File: src/rtl/merger_tree_pkg.sv
// Shared helpers for the N-input sorted merge tree: key extraction and
// elaboration-time parameter legality checks.
package merger_tree_pkg;

    localparam int MAX_INPUTS = 32;
    localparam int MAX_WORD_W = 64;

    // Extracts the unsigned key field [msb:lsb] from a word of up to 64 bits.
    function automatic logic [31:0] key_of(
        input logic [63:0] word,
        input int          msb,
        input int          lsb
    );
        logic [63:0] shifted;
        logic [63:0] mask;
        shifted = word >> lsb;
        mask    = (64'd1 << (msb - lsb + 1)) - 64'd1;
        return 32'(shifted & mask);
    endfunction

    function automatic bit is_pow2(input int n);
        return (n >= 2) && ((n & (n - 1)) == 0);
    endfunction

    function automatic bit params_ok(
        input int data_width,
        input int active_msb,
        input int active_lsb,
        input int n_inputs
    );
        return is_pow2(n_inputs)
            && (n_inputs <= MAX_INPUTS)
            && (active_lsb >= 0)
            && (active_lsb <= active_msb)
            && (active_msb < data_width)
            && (active_msb - active_lsb < 32)
            && (data_width + $clog2(n_inputs) <= MAX_WORD_W);
    endfunction

endpackage

File: src/rtl/merger_node.sv
// Two-input sorted merge stage with one registered output word. The word with
// the smaller key wins; ties go to input A, which always carries lower channels.
module merger_node
    import merger_tree_pkg::*;
#(
    parameter int W       = 15,
    parameter int KEY_MSB = 11,
    parameter int KEY_LSB = 6
) (
    input  logic         clk,
    input  logic         reset,
    input  logic         en,
    input  logic [W-1:0] a_data,
    input  logic         a_valid,
    input  logic [W-1:0] b_data,
    input  logic         b_valid,
    input  logic         read,
    output logic         pop_a,
    output logic         pop_b,
    output logic [W-1:0] data,
    output logic         valid
);

    logic [W-1:0] data_r;
    logic         valid_r;
    logic [W-1:0] sel_data_s;
    logic         load_s;
    logic         a_wins_s;
    logic [31:0]  key_a_s;
    logic [31:0]  key_b_s;

    assign key_a_s = key_of(64'(a_data), KEY_MSB, KEY_LSB);
    assign key_b_s = key_of(64'(b_data), KEY_MSB, KEY_LSB);

    // Pick at most one input to pop when the register is free or being drained.
    always_comb begin
        load_s     = 1'b0;
        a_wins_s   = 1'b0;
        pop_a      = 1'b0;
        pop_b      = 1'b0;
        sel_data_s = a_data;
        if (en && (!valid_r || read)) begin
            load_s = 1'b1;
        end else begin
            load_s = 1'b0;
        end
        if (a_valid && (!b_valid || (key_a_s <= key_b_s))) begin
            a_wins_s = 1'b1;
        end else begin
            a_wins_s = 1'b0;
        end
        if (load_s && a_wins_s) begin
            pop_a      = 1'b1;
            sel_data_s = a_data;
        end else if (load_s && b_valid) begin
            pop_b      = 1'b1;
            sel_data_s = b_data;
        end else begin
            pop_a      = 1'b0;
            pop_b      = 1'b0;
            sel_data_s = a_data;
        end
    end

    // Output register: load the winner, or go empty once drained with nothing to take.
    always_ff @(posedge clk or negedge reset) begin
        if (!reset) begin
            data_r  <= '0;
            valid_r <= 1'b0;
        end else if (pop_a || pop_b) begin
            data_r  <= sel_data_s;
            valid_r <= 1'b1;
        end else if (load_s) begin
            data_r  <= data_r;
            valid_r <= 1'b0;
        end else begin
            data_r  <= data_r;
            valid_r <= valid_r;
        end
    end

    assign data  = data_r;
    assign valid = valid_r;

endmodule

File: src/rtl/merger_tree.sv
// Parametrised N-input sorted merge tree built from merger_node stages.
// Optional output word counter enabled by defining MERGER_TREE_COUNT_EN.
module merger_tree
    import merger_tree_pkg::*;
#(
    parameter int DATA_WIDTH = 12,
    parameter int ACTIVE_MSB = 11,
    parameter int ACTIVE_LSB = 6,
    parameter int N_INPUTS   = 8,
    parameter int IDX_W      = $clog2(N_INPUTS)
) (
    input  logic                           clk,
    input  logic                           reset,
    input  logic                           en,
    input  logic [N_INPUTS*DATA_WIDTH-1:0] inputs,
    input  logic [N_INPUTS-1:0]            valids,
    output logic [N_INPUTS-1:0]            outreads,
    input  logic                           inRead,
    output logic [DATA_WIDTH-1:0]          out,
    output logic                           vout,
    output logic [IDX_W-1:0]               input_index
`ifdef MERGER_TREE_COUNT_EN
    ,
    output logic [15:0]                    out_count
`endif
);

    localparam int LEVELS = $clog2(N_INPUTS);
    localparam int NODES  = N_INPUTS - 1;
    localparam int IW     = DATA_WIDTH + IDX_W;

    if (!params_ok(DATA_WIDTH, ACTIVE_MSB, ACTIVE_LSB, N_INPUTS) ||
        (IDX_W != $clog2(N_INPUTS))) begin : g_param_check
        $error("merger_tree: illegal parameter combination");
    end

    // Nodes are heap-indexed: node 0 is the root, children of j are 2j+1 (A) and 2j+2 (B).
    logic [IW-1:0]       node_data_s  [NODES];
    logic                node_valid_s [NODES];
    logic                node_read_s  [NODES];
    logic                pop_a_s      [NODES];
    logic                pop_b_s      [NODES];
    logic [N_INPUTS-1:0] pops_s;

    assign node_read_s[0] = inRead;

    for (genvar lvl = 0; lvl < LEVELS; lvl++) begin : g_level
        for (genvar m = 0; m < (1 << lvl); m++) begin : g_node
            localparam int J = (1 << lvl) - 1 + m;

            logic [IW-1:0] a_data_s;
            logic [IW-1:0] b_data_s;
            logic          a_valid_s;
            logic          b_valid_s;

            if (lvl == LEVELS - 1) begin : g_leaf
                // The channel number is attached here and rides above the payload to the root.
                assign a_data_s  = {IDX_W'(2 * m),
                                    inputs[(2 * m) * DATA_WIDTH +: DATA_WIDTH]};
                assign b_data_s  = {IDX_W'(2 * m + 1),
                                    inputs[(2 * m + 1) * DATA_WIDTH +: DATA_WIDTH]};
                assign a_valid_s = valids[2 * m];
                assign b_valid_s = valids[2 * m + 1];
                assign pops_s[2 * m]     = pop_a_s[J];
                assign pops_s[2 * m + 1] = pop_b_s[J];
            end else begin : g_inner
                assign a_data_s  = node_data_s[2 * J + 1];
                assign b_data_s  = node_data_s[2 * J + 2];
                assign a_valid_s = node_valid_s[2 * J + 1];
                assign b_valid_s = node_valid_s[2 * J + 2];
                assign node_read_s[2 * J + 1] = pop_a_s[J];
                assign node_read_s[2 * J + 2] = pop_b_s[J];
            end

            merger_node #(
                .W       (IW),
                .KEY_MSB (ACTIVE_MSB),
                .KEY_LSB (ACTIVE_LSB)
            ) u_node (
                .clk     (clk),
                .reset   (reset),
                .en      (en),
                .a_data  (a_data_s),
                .a_valid (a_valid_s),
                .b_data  (b_data_s),
                .b_valid (b_valid_s),
                .read    (node_read_s[J]),
                .pop_a   (pop_a_s[J]),
                .pop_b   (pop_b_s[J]),
                .data    (node_data_s[J]),
                .valid   (node_valid_s[J])
            );
        end
    end

    // Source pops are suppressed while reset is held so no word is lost on entry.
    always_comb begin
        outreads = '0;
        if (reset) begin
            outreads = pops_s;
        end else begin
            outreads = '0;
        end
    end

    assign out         = node_data_s[0][DATA_WIDTH-1:0];
    assign input_index = node_data_s[0][IW-1:DATA_WIDTH];
    assign vout        = node_valid_s[0];

`ifdef MERGER_TREE_COUNT_EN
    logic [15:0] count_r;

    // Counts words accepted downstream; wraps naturally at 16 bits.
    always_ff @(posedge clk or negedge reset) begin
        if (!reset) begin
            count_r <= 16'd0;
        end else if (en && vout && inRead) begin
            count_r <= count_r + 16'd1;
        end else begin
            count_r <= count_r;
        end
    end

    assign out_count = count_r;
`endif

endmodule

File: config.mk
export PLATFORM = asap7
export DESIGN_NAME = merger_tree
export DESIGN_NICKNAME = d
export VERILOG_FILES = /design/src/rtl/merger_tree_pkg.sv /design/src/rtl/merger_node.sv /design/src/rtl/merger_tree.sv
export SDC_FILE = /design/constraint.sdc
export NUM_CORES = 1
export LEC_CHECK = 0
export BUFFER_PORTS_ARGS = -buffer_cell BUFx2_ASAP7_75t_R
export CORE_MARGIN = 1
export CORE_UTILIZATION = 40
export CORNER = TC
export CTS_CLUSTER_SIZE = 28
export DETAILED_ROUTE_END_ITERATION = 10
export MAX_ROUTING_LAYER = M5
export PLACE_DENSITY = 0.67
export SYNTH_ARGS = -nofsm -noshare
export SYNTH_HDL_FRONTEND = slang
export SYNTH_SLANG_ARGS = --single-unit
File: constraint.sdc
# times in ps, capacitances in fF
create_clock -name clk -period 870 [get_ports clk]
set_input_delay 130.5 -clock clk [delete_from_list [all_inputs] [get_ports clk]]
set_output_delay 130.5 -clock clk [all_outputs]
set_load 5 [all_outputs]
==> key figures, run 1 <==
Status
  – Status: complete, no violations

Detailed routing
  – Routed Antenna Nets: 0
  – Via density: between 7 and 8
  – Drt wl/cell: between 2 and 2.5 um
  – Via Count: around 6,800
  – Final WL: ~2000 um
  – # DRC: 0
  – First-pass DRT Iterations: 6
  – Drt initial violations: between 200 and 250

CTS
  – CTS resizes: 0
  – Cts hold-fix bufs: 0
  – Sink Count: around 110
  – Num CTS Buffers: 9
  – CTS tree: done
  – Clock latency on the worst-skew pair: 68 ps
  – H-Tree Depth: 3
  – Post-CTS Setup Bufs: 0
  – Max Root-Sink Buffers: 2
  – Root buffer cell: BUFx4
  – Worst-path clk slew: roughly 30 ps

Die
  – Core area: approximately 220 um^2
  – Die area: 292 um^2
  – I/O pin total: roughly 130
  – Die Wd: 17.1 um
  – Die Span Y: ~17 um
  – Initial Utilization: 0.408
  – Row count: 55

Placed design
  – Gpl congestion: between 0.6 and 0.7
  – I/O Buffers: roughly 130
  – Setup WS pre-CTS: between 200 and 300 ps
  – Hpwl dp: between 1500 and 2000 um

Synth
  – Main combinational cell family by area after synthesis: compound AO/OA/AOI/OAI gates
  – Adder-cell share of the synthesized area: 0.00577
  – Yosys top cell area share: 0.441
  – Mapped Area: between 90 and 100 um^2
  – Post-synthesis cell type count: 33
  – Yosys reg bits: roughly 110
  – Post-synthesis simple-gate area fraction: 0.0991
  – Avg Cell Area, Syn: between 0.1 and 0.15 um^2
  – Synth Flop Type: DFFASRHQNx1
  – Sequential area share after synthesis: 0.441
  – Yosys top cell by area: DFFASRHQNx1
  – Asr flop ratio synth: 1.00
  – Synthesis Warnings: 1
  – Mapped Cells: around 630
  – XOR/XNOR Fraction of Synth Area: 0
  – Largest cells by area after synthesis: DFFASRHQNx1 (44%), INVx1 (5.9%), AO21x1 (5.0%)
  – Compound-Gate Fraction of Synth Area: 0.366

Timing
  – Setup Skew: about 5.4 ps
  – Worst-Margin Slew: 235 ps
  – # setup viols final: 0
  – Sum Neg Setup Slack: 0 ps
  – Tmin final: 619 ps
  – Post-route clock period utilization: 0.712
  – Final worst slack: approximately 250 ps
  – Fin Hold WS: between 50 and 60 ps
  – Final Hold Vio Count: 0
  – RSZ-0062 raised after global routing: false
  – Slew Viols, Final: 0
  – Fmax: 1610 MHz
  – Worst slew margin: 0.266

Global route
  – First-pass GRT wire length: roughly 3100 um
  – Global-route usage over all layers: 0.111
  – Congestion Overflow GR: 0
  – Number of global-route vias before repair: 6,351
  – Pin count of the biggest net entering global routing: about 80

Power
  – Internal power: 0.439 mW
  – Worst vdd ir: between 0.0015 and 0.002 V
  – Power per cell area: 6780 nW/um^2
  – Switching Fraction: 0.399
  – Total power: between 0.7 and 0.8 mW
  – Flop pwr share: 0.392
  – Switching power: about 0.3 mW
  – Leakage power: ~68 nW
  – Clock group share of total power: 0.106
  – Comb power frac: 0.503

Setup path
  – Worst EP required: between 700 and 800 ps
  – Setup crit start kind: flop
  – Critical Path AT: around 490 ps
  – CP max stage delay: around 75 ps
  – Critical path endpoint category: output port
  – Cells along the critical path: INVx1, OA211x2, OA22x2, OA21x2, OAI21x1, BUFx3, AO21x1, INVx1, AND3x1, BUFx2
  – Buffer and inverter count on the worst path: 4
  – Crit path max fanout: 30
  – Top delay family on crit path: compound AO/OA/AOI/OAI gates
  – Worst path slowest cell: DFFASRHQNx1
  – CP most frequent cell: INVx1
  – Crit path kind: reg -> out

Layout
  – # nets final: between 900 and 1,000
  – Layout cell share with drive strength beyond 1: 0.368
  – Commonest non-fill, non-tap cells in the layout: BUFx2 (133), INVx1 (122), DFFASRHQNx1 (106), TIEHIx1 (106), AO21x1 (52)
  – N_diodes: 0
  – Syn-to-layout area delta: 18.3%
  – Commonest non-fill, non-tap cell in the layout: BUFx2

Job
  – Max-cap violations: 0

Worst hold path
  – Hold/Removal Path Class: reg -> reg
==> flip-flops by register name, indices dropped and copies added, names as in the netlist <==
register	cells
g_level.g_node.u_node.valid	7
g_level.g_node.u_node.data	99
==> worst reg2reg max path, stage by stage (launching register included) <==
cell and delay, ps:
DFFASRHQNx1 75, INVx1 13, OA211x2 36, OA22x2 29
OA21x2 28, OAI21x1 32, BUFx3 58, AO211x2 76
OAI21x1 54, OA22x2 46
==> synthesized netlist by cell type (7+ instances only) <==
cell / number
AND2x2: 15
AND3x1: 8
AO21x1: 52
AO221x1: 28
AO222x2: 25
BUFx2: 34
DFFASRHQNx1: 106
INVx1: 122
NAND2x1: 37
NOR2x1: 20
OA211x2: 22
OA21x2: 41
OA222x2: 7
OA22x2: 27
OAI21x1: 16
OAI22x1: 12
OR2x2: 12
OR3x1: 7
==> power groups by stage <==
stage	clock network (mW)	registers (mW)	logic, mW
floorplan	0	0.274	0.323
global placement	0	0.290	0.363
detailed placement	0	0.290	0.366
CTS	0.0784	0.286	0.367
global route	0.0824	0.290	0.385
finish	0.0772	0.286	0.367
==> cells by family after synthesis <==
family          Yosys count
other cells               1
compound gates          258
flops                   106
buf+inv                 157
fa+ha+maj                 4
simple gates            102
==> cell type report <==
| type | instances | area, um^2 |
|---|---|---|
| tie cells | 106 | 4.64 |
| multi-input cells | 364 | 42.9 |
| clock inverters | 1 | 0.0875 |
| clock buffers | 14 | 1.55 |
| fillers | 1213 | 115 |
| well taps | 110 | 3.21 |
| repair buffers | 133 | 9.80 |
| inverters | 122 | 5.34 |
| flip-flops and latches | 106 | 40.2 |
==> per-layer routing <==
layer | part of all wire | routed length, um | up-vias | GRT usage
M7 | 0 | 0 | - | -
M6 | 0 | 0 | 0 | -
M5 | 0.049 | 99 | 0 | 0.0295
M4 | 0.089 | 181 | 94 | 0.0226
M3 | 0.46 | 938 | 393 | 0.158
M2 | 0.40 | 812 | 3748 | 0.210
M1 | - | - | 2571 | -
==> stage by stage <==
stage,instance area (um^2),util,instances
2_1_floorplan,95.6,-,733
3_3_place_gp,106,0.476,941
3_5_place_dp,106,0.476,941
4_1_cts,108,0.483,956
5_1_grt,108,0.483,956
6_report,108,0.483,956
==> final timing paths <==
check,slack [ps],end,cells past startpoint,start
max in group asynchronous,681,g_level[2].g_node[1].u_node.valid,2,reset
worst max-delay path,251,outreads[6],10,g_level[1].g_node[0].u_node.data[6]
min in group asynchronous,66,g_level[2].g_node[3].u_node.data[12],1,reset
worst max register to register,421,g_level[2].g_node[3].u_node.data[9],9,g_level[1].g_node[0].u_node.data[6]
worst min-delay path,55,g_level[2].g_node[2].u_node.data[14],1,g_level[2].g_node[2].u_node.data[14]
worst min register to register,55,g_level[2].g_node[2].u_node.data[14],1,g_level[2].g_node[2].u_node.data[14]
Note: power is estimated with default switching activity, not from simulation.
==> run 2: changes to the inputs <==
Clock period 870 ps to 590 ps, I/O delays scaled along.
==> key figures, run 2 (synthesis results as in run 1) <==
Timing
  – Setup Skew: roughly 5 ps
  – Fmax: around 1800 MHz
  – Final Hold Vio Count: 0
  – RSZ-0062 raised after global routing: false
  – Slew Viols, Final: 0
  – Worst slew margin: 0.274
  – Worst-Margin Slew: ~230 ps
  – # setup viols final: 0
  – Sum Neg Setup Slack: 0 ps
  – Post-route clock period utilization: 0.944
  – Tmin final: 557 ps

CTS
  – Max Root-Sink Buffers: 2
  – H-Tree Depth: 3
  – Root buffer cell: BUFx4
  – Num CTS Buffers: 9
  – Sink Count: between 100 and 150
  – Worst-path clk slew: ~30 ps
  – Post-CTS Setup Bufs: 0
  – Cts hold-fix bufs: 0
  – CTS tree: done
  – Clock latency on the worst-skew pair: 67 ps
  – CTS resizes: 0

Die
  – Row count: 55
  – Die Span Y: 17.1 um
  – Die Wd: ~17 um
  – Die area: around 300 um^2
  – Core area: 223 um^2
  – I/O pin total: roughly 130
  – Initial Utilization: 0.408

Setup path
  – Cells along the critical path: INVx1, AO21x1, AO221x1, AO21x1, AO21x1, AND3x1, NAND3x1, AND3x1, BUFx2
  – Top delay family on crit path: simple AND/OR/NAND/NOR gates
  – Critical path endpoint category: output port
  – CP most frequent cell: AO21x1
  – Crit path kind: reg -> out
  – Reg2Reg Depth: 8
  – Critical Path AT: 469 ps
  – Worst path slowest cell: NAND3x1
  – Crit path max fanout: 15
  – Worst EP required: 501 ps
  – Buffer and inverter count on the worst path: 2
  – CP max stage delay: between 70 and 80 ps
  – Setup crit start kind: flop
  – Levels on crit path: 9

Global route
  – Grt M2 use: 0.209
  – Grt M3 use: 0.163
  – First-pass GRT wire length: 3180 um
  – M4 usage in global routing: 0.0198
  – Number of global-route vias before repair: between 6,000 and 7,000
  – Global-route usage over all layers: 0.112
  – Congestion Overflow GR: 0
  – Pin count of the biggest net entering global routing: between 60 and 70
  – Busiest layer in global routing: M2

Placed design
  – Gpl congestion: between 0.6 and 0.7
  – Placed cells: roughly 940
  – Hpwl dp: 1610 um
  – I/O Buffers: roughly 130

Layout
  – # nets final: ~950
  – Syn-to-layout area delta: 18.6%
  – Layout cell share with drive strength beyond 1: 0.371
  – Commonest non-fill, non-tap cell in the layout: BUFx2
  – N_diodes: 0
  – Max reg flops: between 90 and 100
  – Commonest non-fill, non-tap cells in the layout: BUFx2 (132), INVx1 (122), DFFASRHQNx1 (106), TIEHIx1 (106), AO21x1 (52)
  – Layout Cells excl Fill: 960

Worst hold path
  – Hold/Removal Path Class: in -> reg
  – Worst Hold Path Cells: 2

Detailed routing
  – # DRC: 0
  – Drt initial violations: roughly 190
  – First-pass DRT Iterations: 4
  – Via density: a little over 7
  – Final WL: roughly 2100 um
  – Routed Antenna Nets: 0
  – Drt wl/cell: ~2.1 um
  – Via Count: about 6,900

Power
  – Worst vdd ir: 0.00260 V
  – Power per cell area: 9990 nW/um^2
  – Leakage power: approximately 68 nW

Job
  – Max-cap violations: 0

Status
  – Status: complete, no violations
==> run 2: changes by cell type in the layout (fill, tap and decap cells not counted), sizes merged <==
cell	change
INV	+2
BUF	+2
==> run 2: final cells by class <==
class	count	area, um^2
fillers	1221	115
multi-input cells	364	42.9
flip-flops and latches	106	40.2
repair buffers	136	10.0
inverters	122	5.34
tie cells	106	4.64
well taps	110	3.21
clock buffers	13	1.41
clock inverters	3	0.277
==> run 2: path summary, 6_finish.rpt <==
path | startpoint | endpoint | slack, ps
worst min-delay path | inputs[5] | g_level[2].g_node[0].u_node.data[5] | 40
worst max-delay path | g_level[2].g_node[1].u_node.data[11] | outreads[1] | 33
worst max register to register | g_level[1].g_node[0].u_node.data[6] | g_level[1].g_node[1].u_node.data[2] | 167
min in group asynchronous | reset | g_level[2].g_node[3].u_node.data[12] | 43
worst min register to register | g_level[2].g_node[2].u_node.data[14] | g_level[2].g_node[2].u_node.data[14] | 55
max in group asynchronous | reset | g_level[2].g_node[0].u_node.data[4] | 411
==> run 2: stage by stage <==
stage	utilization	instance area (um^2)	power (mW)	setup WS (ps)	hold slack (ps)
4_1_cts	0.484	108	1.08	35.7	37.9
3_3_place_gp	0.477	106	0.964	88.6	56.3
5_1_grt	0.484	108	1.12	16.6	35.0
2_1_floorplan	-	95.6	0.880	165	53.9
3_5_place_dp	0.477	106	0.968	88.3	55.8
6_report	0.484	108	1.08	33.0	40.4
==> run 2: per-layer routing <==
metal  part of all wire  vias to the layer above  wire, um
M7                    0                        -         0
M6                    0                        0         0
M5                0.050                        0       103
M4                0.098                       89       201
M3                 0.46                      454       946
M2                 0.39                     3783       806
M1                    -                     2578         -
==> run 2: power breakdown <==
part           switching, mW  internal (mW)  leakage [nW]
clock                 0.0701         0.0450          2.02
combinational          0.282          0.260          47.8
sequential            0.0813          0.340          18.2
total                  0.433          0.645          68.1
==> run 2: worst register-to-register path: stages (launching register included) <==
cell and delay (ps):
DFFASRHQNx1 75, INVx1 12, OA211x2 35, OA22x2 29
OA21x2 28, OAI21x1 38, AOI221x1 118, OAI22x1 47
AO21x1 24
